File: src/rtl/decoder_3to8.sv
// ---------------------------------------------------------------------------
// decoder_3to8
//   Registered 3-to-8 one-hot decoder. A 3-bit select code becomes an 8-bit
//   one-hot strobe one clock later. Typical use: bank/chip-select or
//   register-write enables in a synchronous datapath.
//
// Parameters
//   OUT_ACTIVE_LOW : 0 -> selected bit is 1, idle pattern 8'h00
//                    1 -> selected bit is 0, idle pattern 8'hFF
//
// Ports
//   clk        in   rising-edge clock
//   rst_n      in   asynchronous active-low reset
//   en         in   decode enable; 0 selects no output line
//   a[2:0]     in   binary select code
//   y[7:0]     out  registered decode of a, polarity per OUT_ACTIVE_LOW
//   y_valid    out  registered copy of en
//   onehot_err out  sticky self-check flag      (DECODER_3TO8_ONEHOT_CHK_EN)
//   err_clr    in   synchronous clear of flag   (DECODER_3TO8_ONEHOT_CHK_EN)
//
// Build option
//   `define DECODER_3TO8_ONEHOT_CHK_EN adds a checker that watches the output
//   register and latches onehot_err when y is not a legal pattern for the
//   current y_valid. Decode behaviour and timing are identical either way.
// ---------------------------------------------------------------------------
module decoder_3to8 #(
  parameter bit OUT_ACTIVE_LOW = 1'b0
) (
  input  logic       clk,
  input  logic       rst_n,
  input  logic       en,
  input  logic [2:0] a,
  output logic [7:0] y,
`ifdef DECODER_3TO8_ONEHOT_CHK_EN
  output logic       onehot_err,
  input  logic       err_clr,
`endif
  output logic       y_valid
);

  localparam logic [7:0] Y_IDLE = OUT_ACTIVE_LOW ? 8'hFF : 8'h00;

  logic [7:0] w_d;      // active-high decode of the current inputs
  logic [7:0] w_y_nxt;  // w_d in output polarity
  logic [7:0] r_y;
  logic       r_y_valid;

  // An X/Z select propagates through the shift as X rather than being
  // forced onto some legal code, so bad stimulus stays visible in sim.
  assign w_d     = en ? (8'b1 << a) : 8'h00;
  assign w_y_nxt = OUT_ACTIVE_LOW ? ~w_d : w_d;

  // No warm-up cycle: the first edge after reset release loads a/en.
  always_ff @(posedge clk or negedge rst_n) begin
    if (!rst_n) begin
      r_y       <= Y_IDLE;
      r_y_valid <= 1'b0;
    end else begin
      r_y       <= w_y_nxt;
      r_y_valid <= en;
    end
  end

  assign y       = r_y;
  assign y_valid = r_y_valid;

`ifdef DECODER_3TO8_ONEHOT_CHK_EN
  logic [7:0] w_y_norm;  // registered y, normalized to active-high
  logic       w_err;
  logic       r_onehot_err;

  assign w_y_norm = OUT_ACTIVE_LOW ? ~r_y : r_y;

  // Valid output must be exactly one-hot; idle output must be all-inactive.
  always_comb begin
    w_err = 1'b0;
    if (r_y_valid) w_err = ($countones(w_y_norm) != 1);
    else           w_err = (w_y_norm != 8'h00);
  end

  // Sticky flag; a fresh error in the same cycle as err_clr keeps it set.
  always_ff @(posedge clk or negedge rst_n) begin
    if (!rst_n)       r_onehot_err <= 1'b0;
    else if (w_err)   r_onehot_err <= 1'b1;
    else if (err_clr) r_onehot_err <= 1'b0;
  end

  assign onehot_err = r_onehot_err;
`endif

endmodule

File: config.mk
export PLATFORM = asap7
export DESIGN_NAME = decoder_3to8
export DESIGN_NICKNAME = d
export VERILOG_FILES = /design/src/rtl/decoder_3to8.sv
export SDC_FILE = /design/constraint.sdc
export NUM_CORES = 1
export LEC_CHECK = 0
export ABC_AREA = 1
export ABC_CLOCK_PERIOD_IN_PS = 130
export BUFFER_PORTS_ARGS = -buffer_cell BUFx4_ASAP7_75t_R
export CAP_MARGIN = 40
export CORE_AREA = 1 1 5.1 5.3
export CORNER = BC
export CTS_CLUSTER_DIAMETER = 20
export DETAILED_ROUTE_END_ITERATION = 10
export DIE_AREA = 0 0 6.1 6.3
export GPL_ROUTABILITY_DRIVEN = 0
export SETUP_SLACK_MARGIN = 2.0
export SLEW_MARGIN = 20
export SYNTH_ARGS = -nofsm -noshare
export SYNTH_HDL_FRONTEND = slang
export SYNTH_SLANG_ARGS = --single-unit
File: constraint.sdc
# times in ps, capacitances in fF
create_clock -name clk -period 130 [get_ports clk]
set_clock_uncertainty 5 [all_clocks]
set_input_delay 0 -clock clk [delete_from_list [all_inputs] [get_ports clk]]
set_output_delay 0 -clock clk [all_outputs]
set_load 5 [all_outputs]
Word-level counts from Yosys, hierarchy flattened. Cells that the tools add are included. Widths: inputs -> output; s select.

Flip-flop bits (word level): 9. Word-level logic and storage cells: 4. Input port bits: 6.

Muxes and demuxes: 1. Shift operators: 1.

Operators with widths (count): $mux 8 (1); $shl 1x3->8 const A (1).

Longest topological paths before layout. Gate-level depths: netlist of the first run.

Depth in word-level cells: 2. Depth in mapped cells: 3. Depth with buffers taken out: 3.

Worst setup path after synthesis of the first run. No wires, ideal clock.

Path type: register -> output. Start point: reg r_y[0] (netlist: y[0]). End point: out y[0]. Stages on the path, launching flop included: 2. Setup slack: 70.6 ps. Arrival time: 54.4 ps. Data required time: 125.0 ps. Path through: DFFASRHQNx1 -> INVx1.

RTL lines: start: declaration (line 45) `logic [7:0] r_y;`; start signal: assignment (line 59) `r_y <= w_y_nxt;`; end: declaration (line 33) `output logic [7:0] y,`.

No word-level cell between the ends.

Final worst setup path of the first run.
Start point: reg r_y_valid (netlist: y_valid). End point: out y_valid.

RTL lines: start: declaration (line 46) `logic r_y_valid;`; start signal: assignment (line 60) `r_y_valid <= en;`; end: declaration (line 38) `output logic y_valid`.

No word-level cell between the ends.

==> results.toml, run 1 <==
[outcome]
outcome = "finished, final reports clean"

[setup_path]
critPathLaunchType = "flip-flop"
worst-path-buf-inv = 2
worstPathArrival_ps = 95
crit_type = "flip-flop to output pin"
end_kind = "output pin"
worstSetupPathDepth = 2
crit_family = "flip-flops"
required_ps = 125
slowest_stage = "DFFASRHQNx1"
critPathMaxFanout = 1
cp_cell_sequence = "INVx1 -> BUFx4"
cpPeakStageDelay_ps = 39

[grt]
grt.total_usage_pct = 3.09
grt_max_degree = 10
grt_pass1_vias = 381
overflow = 0
grt_pass1_wl_um = 138

[synthesis]
synth.avg_cell_area_sq_um = 0.154
synth_commonest_cells = "9 x DFFASRHQNx1, 9 x INVx1, 7 x NOR2x1"
yosys_most_used_dff = "DFFASRHQNx1"
synth-seq-area-share_pct = 61.7
yosysUniqueCellTypes = 8
synth_top_area_share_pct = 61.7
netlist_area_sq_um = 5.53
synth_cells = 36
synth_seq_cells = 9
yosys_warnings = 1
netlist_top_cells_area = "DFFASRHQNx1 62%, NOR2x1 11%, NAND2x2 7.9%, INVx1 7.1%, NAND2x1 4.7%"
postSynth.asyncResetShare_pct = 100
synth_top_area_cell = "DFFASRHQNx1"

[clock_network]
clk_pin_slew_ps = 13
cts.sinks = 9
cts-htree-levels = 1
root_buffer = "BUFx2"
cts_made_buffers = 3
cts-resized-gates = 0
cts_max_path_buffers = 2
tritoncts = "done"

[timing]
worstMarginPinSlew_ps = 28.6
hold_violations = 0
max_freq_mhz = 9950
slew_violations = 0
rsz0062_at_grt = "false"
setup_violations = 0
min_period_over_period_pct = 77.3
layout_min_cycle_time_ps = 100
slew_headroom_pct = 91.1
tns_ps = 0

[floorplanning]
die_w_um = 6.10
fp-row-count = 15
io_pins = 15
design.core.area_sq_um = 16.4
start_util_pct = 33.7
dieArea_sq_um = 38.4
die_height_um = 6.30

[final_layout]
final_nets = 81
utilization_pct = 57.0
antenna_cells = 0
syn2layout_area_growth_pct = 69.1
drive_above_1_share_pct = 50.0

[power]
ir_drop_mv = 4.09
p_per_area_mw_per_mm2 = 19900
p_leak_nw = 4.13

[route]
ant_nets = 0
wl_per_cell_um = 0.740
via_per_inst = 3.57
drc = 0
first_pass_iters = 2
wirelength_um = 77
vias = 371
drt_iter0_drc = 3

[placed_design]
hpwl_um = 62.2
port_buffers = 14

[hold_path]
min_path_type = "input pin to asynchronous set/reset pin"

[run]
drv_cap = 0
-- timing repair --
action / CTS / global route
setup buffers: 0 / 0
setup endpoints to repair: 0 / 0
endpoints found under the hold margin: 18 / 0
hold buffers: 12 / 0
-- sequential cells by signal, indices dropped and copies added, names as in the netlist --
| register | count |
|---|---|
| y | 8 |
| y_valid | 1 |
-- placed cells by master, fill, tap and decap left out --
| cell | Yosys | final |
|---|---|---|
| TIEHIx1 | 1 | 9 |
| NAND2x2 | 3 | 3 |
| BUFx4 | 0 | 14 |
| NOR2x1 | 7 | 7 |
| INVx1 | 9 | 9 |
| NAND2x1 | 3 | 3 |
| BUFx2 | 0 | 16 |
| NOR2x2 | 1 | 1 |
| DFFASRHQNx1 | 9 | 9 |
| INVx3 | 3 | 3 |
-- metal layers --
| layer | share of wire, % | routed length (um) | global-route usage [%] |
|---|---|---|---|
| M6 | 0 | 0 | 0 |
| M4 | 14 | 11 | 2.18 |
| M5 | 9.1 | 7 | 3.37 |
| M7 | 0 | 0 | 0 |
| M2 | 26 | 20 | 4.37 |
| M3 | 48 | 37 | 5.53 |
-- cell families after synthesis --
| family | share of synthesized area [%] |
|---|---|
| buffers and inverters | 11.1 |
| other | 0.792 |
| AND/OR/NAND/NOR | 26.4 |
| flip-flops | 61.7 |
-- path summary, 6_finish.rpt --
path / start / endpoint / slack [ps]
max: y_valid$_DFF_PN0_ / y_valid / 30
min: rst_n / y[7]$_DFF_PN0_ / 3
max in group asynchronous: rst_n / y[5]$_DFF_PN0_ / 105
min in group clk: a[1] / y[3]$_DFF_PN0_ / 3
-- where the power goes --
group	total [mW]	internal, mW	switching [mW]
Sequential	0.0680	0.0672	0.000823
Combinational	0.0430	0.0188	0.0242
Clock	0.0747	0.0406	0.0341
Total	0.186	0.127	0.0591
-- layout make-up --
class	instances	area [sq um]
flip-flops and latches	9	3.41
tie cells	9	0.394
inverters	12	0.612
clock buffers	4	0.292
fillers	99	7.06
well taps	30	0.875
multi-input cells	14	1.46
repair buffers	26	2.30
-- stage by stage --
step                      setup slack, ps  cell area [sq um]  hold slack (ps)  std cells  total power, mW
after floorplan                      70.6               5.88            -21.9         44           0.0889
after global placement               61.3               8.18             1.14         88            0.106
after detailed placement             60.7               8.18             1.32         88            0.106
after CTS                            28.6               9.35             2.94        104            0.188
after global routing                 25.6               9.35             2.74        104            0.194
final                                29.5               9.35             3.23        104            0.186
(Power assumes the default switching activity.)
==> inputs of run 2 (changes only) <==
Settings changed: ABC_AREA 1 to 0, ABC_CLOCK_PERIOD_IN_PS 130 to 80.
Clock period 130 ps to 80 ps, I/O delays scaled along.
==> results.toml, run 2 <==
[synthesis]
yosysUniqueCellTypes = 9
synth_comb_area_leader = "simple AND/OR/NAND/NOR gates"
netlist_top_cells_area = "DFFASRHQNx1 68%, AND4x2 12%, INVx1 7.9%, AND3x1 3.5%, INVx2 2.3%"
synth_top_area_share_pct = 68.4
yosys_most_used_dff = "DFFASRHQNx1"
netlist_area_sq_um = 4.99
synth.avg_cell_area_sq_um = 0.161
synth_cells = 31
synth_seq_cells = 9
synth_top_area_cell = "DFFASRHQNx1"
synth-seq-area-share_pct = 68.4
synth_adder_area_share_pct = 0
synth_xor_area_share_pct = 0
yosys_warnings = 1
postSynth.asyncResetShare_pct = 100
yosys.area_share.simple_pct = 19.0
synth_commonest_cells = "9 x DFFASRHQNx1, 9 x INVx1, 5 x AND4x2"
synth_compound_area_share_pct = 0

[timing]
holdWs_ps = 1.33
slew_violations = 0
setup_violations = 9
rsz0062_at_grt = "true"
hold_violations = 0
min_period_over_period_pct = 123
worstMarginPinSlew_ps = 27.7
slew_headroom_pct = 91.3
max_freq_mhz = 10200
layout_min_cycle_time_ps = 98.1
setup_slack_ps = -18.1
tns_ps = -157

[setup_path]
required_ps = 75
critPathMaxFanout = 1
crit_type = "flip-flop to output pin"
slowest_stage = "DFFASRHQNx1"
cpPeakStageDelay_ps = 40
worst-path-buf-inv = 2
cp_cell_sequence = "INVx1 -> BUFx6f"
end_kind = "output pin"
critPathLaunchType = "flip-flop"
worstPathArrival_ps = 93
crit_family = "flip-flops"

[final_layout]
largest_reg_flops = 8
syn2layout_area_growth_pct = 93.6
fillCellCount = 89
instances_no_fill = 103
final_cell_area_sq_um = 9.65
final_nets = 80
drive_above_1_share_pct = 57.5
final_common_cell = "BUFx2"
utilization_pct = 58.8
antenna_cells = 0
layout_common_cells = "19 x BUFx2, 9 x INVx1, 9 x BUFx6f, 9 x DFFASRHQNx1, 9 x TIEHIx1"

[placed_design]
place_ws_ps = 7.39
post_dp_cell_area_sq_um = 7.64
port_buffers = 14
hpwl_um = 61.8
dp.cells = 83

[floorplanning]
fp-row-count = 15
start_util_pct = 30.4
dieArea_sq_um = 38.4
die_height_um = 6.30
design.core.area_sq_um = 16.4
io_pins = 15
die_w_um = 6.10

[power]
ir_drop_mv = 9.99
p_per_area_mw_per_mm2 = 39000
finalPower_mw = 0.377
swShare_pct = 25.9
p_comb_share_pct = 19.1
p_leak_nw = 4.93
switching_power_mw = 0.0977
intPower_mw = 0.279
seq_power_share_pct = 29.3
power_frac_clock_pct = 51.6

[outcome]
outcome = "finished, violations left"
violations = "setup timing"

[clock_network]
tritoncts = "done"
cts_max_path_buffers = 2
root_buffer = "BUFx2"
cts.sinks = 9
cts_made_buffers = 3
cts-htree-levels = 1
clk_pin_slew_ps = 14

[run]
drv_cap = 0

[grt]
grt_pass1_wl_um = 168
grt_pass1_vias = 422
grt.total_usage_pct = 3.75
overflow = 0
grt_max_degree = 10

[route]
via_per_inst = 3.97
drt_iter0_drc = 2
first_pass_iters = 3
ant_nets = 0
drc = 0
vias = 409
wirelength_um = 95
wl_per_cell_um = 0.922

[hold_path]
min_path_type = "input pin to asynchronous set/reset pin"
run 2: changes by cell type after synthesis, sizes merged:
cell | before | now
AND3 | 0 | 2
AND4 | 0 | 6
NAND2 | 6 | 0
NOR2 | 8 | 1
run 2: cells by family after synthesis:
| group | count (synthesis) |
|---|---|
| buffers and inverters | 12 |
| DFF | 9 |
| other | 1 |
| and+or+nand+nor | 9 |
run 2: final timing paths:
check	to	startpoint	cells past startpoint
min in group clk	y[5]$_DFF_PN0_	a[0]	4
max in group asynchronous	y[3]$_DFF_PN0_	rst_n	4
min	y_valid$_DFF_PN0_	rst_n	4
max	y[5]	y[5]$_DFF_PN0_	2
run 2: power by group through the flow:
| stage | clock (mW) | combinational [mW] | sequential (mW) |
|---|---|---|---|
| floorplan | 0 | 0.0222 | 0.113 |
| global placement | 0 | 0.0504 | 0.113 |
| detailed placement | 0 | 0.0505 | 0.113 |
| CTS | 0.195 | 0.0691 | 0.110 |
| global route | 0.203 | 0.0747 | 0.110 |
| finish | 0.194 | 0.0720 | 0.110 |
run 2: cell type report:
| class | count | area (sq um) | share of cell area (%) |
|---|---|---|---|
| inverters | 12 | 0.583 | 6.04 |
| flip-flops and latches | 9 | 3.41 | 35.3 |
| clock buffers | 4 | 0.452 | 4.68 |
| tie cells | 9 | 0.394 | 4.08 |
| well taps | 30 | 0.875 | 9.06 |
| multi-input cells | 9 | 0.948 | 9.82 |
| repair buffers | 30 | 2.99 | 31.0 |
run 2: layer usage:
metal / track usage (%) / wire length (um) / vias up
M1: - / - / 168
M3: 7.89 / 55 / 23
M2: 4.81 / 25 / 211
M7: 0 / 0 / -
M5: 3.05 / 4 / 0
M4: 2.64 / 8 / 7
M6: 0 / 0 / 0
run 2: what timing repair did:
action | CTS | global route
endpoints found under the setup margin | 9 | 9
setup buffers | 0 | 0
endpoints found under the hold margin | 18 | 2
gates resized for setup | 18 | 0
hold buffers | 14 | 2
run 2: worst min-delay path, cell delays in order:
cell   delay (ps)
BUFx2          10
BUFx2          11
BUFx4          16
BUFx2          21
==> inputs of run 3 (changes only) <==
Settings changed: SETUP_SLACK_MARGIN 2.0 to 40.0.
==> results.toml, run 3 (same netlist as run 2, synthesis figures left out) <==
[setup_path]
cp_cell_sequence = "INVx2 -> BUFx6f"
critPathMaxFanout = 1
worst-path-buf-inv = 2
cpPeakStageDelay_ps = 42
slowest_stage = "DFFASRHQNx1"
crit_type = "flip-flop to output pin"
worstPathArrival_ps = 92
crit_family = "flip-flops"
critPathLaunchType = "flip-flop"
required_ps = 75
end_kind = "output pin"

[route]
wl_m4_um = 8
wirelength_um = 81
wl_per_cell_um = 0.862
via_per_inst = 3.90
first_pass_iters = 1
ant_nets = 0
wl_m2_um = 26
drt_iter0_drc = 0
route.m3.wl_um = 39
vias = 367
drc = 0

[final_layout]
utilization_pct = 60.2
drive_above_1_share_pct = 67.2
largest_reg_flops = 8
final_nets = 71
syn2layout_area_growth_pct = 98.0
layout_common_cells = "11 x BUFx6f, 9 x INVx2, 9 x DFFASRHQNx1, 9 x TIEHIx1, 8 x BUFx2"
antenna_cells = 0
final_common_cell = "BUFx6f"
fillCellCount = 87

[floorplanning]
fp-row-count = 15
die_height_um = 6.30
die_w_um = 6.10
io_pins = 15
start_util_pct = 30.4
design.core.area_sq_um = 16.4
dieArea_sq_um = 38.4

[power]
ir_drop_mv = 7.21
p_leak_nw = 5.48
p_per_area_mw_per_mm2 = 31900

[outcome]
violations = "hold timing, setup timing"
outcome = "finished, violations left"

[timing]
hold_violations = 9
layout_min_cycle_time_ps = 97.1
max_freq_mhz = 10300
setup_violations = 9
rsz0062_at_grt = "true"
slew_violations = 0
min_period_over_period_pct = 121
tns_ps = -151
holdWs_ps = -18.3
slew_headroom_pct = 91.0
setup_slack_ps = -17.1
worstMarginPinSlew_ps = 28.9

[clock_network]
cts-htree-levels = 1
cts_max_path_buffers = 2
clk_pin_slew_ps = 13
cts.sinks = 9
root_buffer = "BUFx2"
tritoncts = "done"
cts_made_buffers = 3
post-cts-setup-buffers = 0

[grt]
grt_pass1_wl_um = 145
grt_max_degree = 10
grt.total_usage_pct = 3.07
grt_pass1_vias = 346
overflow = 0

[placed_design]
port_buffers = 14
hpwl_um = 62.5

[run]
drv_cap = 0

[hold_path]
min_path_type = "input pin to flip-flop"
[run 3: cell types whose count changed in the layout (fill, tap and decap cells not counted), sizes merged]
cell / change
BUF: -9
[run 3: final timing paths]
check	depth (start not counted)	to	startpoint
worst max-delay path	2	y[2]	y[2]$_DFF_PN0_
worst min-delay path	2	y[6]$_DFF_PN0_	a[1]
max in group asynchronous	4	y[5]$_DFF_PN0_	rst_n
min in group asynchronous	4	y[0]$_DFF_PN0_	rst_n
[run 3: what timing repair did]
item	in CTS	in global routing
cloned	0	1
pin swaps	0	4
hold buffers	5	1
endpoints found under the setup margin	17	17
resized for setup	21	12
endpoints found under the hold margin	18	9
[run 3: area by class of cell]
| class | instances | area (sq um) | share of cell area, % |
|---|---|---|---|
| repair buffers | 21 | 2.84 | 28.8 |
| clock buffers | 4 | 0.292 | 2.95 |
| inverters | 12 | 1.05 | 10.6 |
| flip-flops and latches | 9 | 3.41 | 34.6 |
| well taps | 30 | 0.875 | 8.86 |
| tie cells | 9 | 0.394 | 3.99 |
| multi-input cells | 9 | 1.01 | 10.2 |
[run 3: stage by stage]
stage	cell area [sq um]	worst slack, ps	total power, mW	instances
floorplan	5.86	22.7	0.139	39
global placement	8.16	4.11	0.174	83
detailed placement	8.16	3.77	0.174	83
CTS	9.26	-18.0	0.305	92
global route	9.87	-21.7	0.326	94
finish	9.87	-17.1	0.315	94
[run 3: routing by layer]
metal	track usage [%]	share of wire (%)
M3	5.13	48
M2	6.04	32
M4	1.38	9.9
M6	0	0
M5	2.83	7.4
M7	0	0
[run 3: power by group]
part	total (mW)	internal, mW	switching (mW)
Clock	0.121	0.0660	0.0550
Combinational	0.0825	0.0420	0.0405
Sequential	0.112	0.109	0.00253
Total	0.315	0.217	0.0980
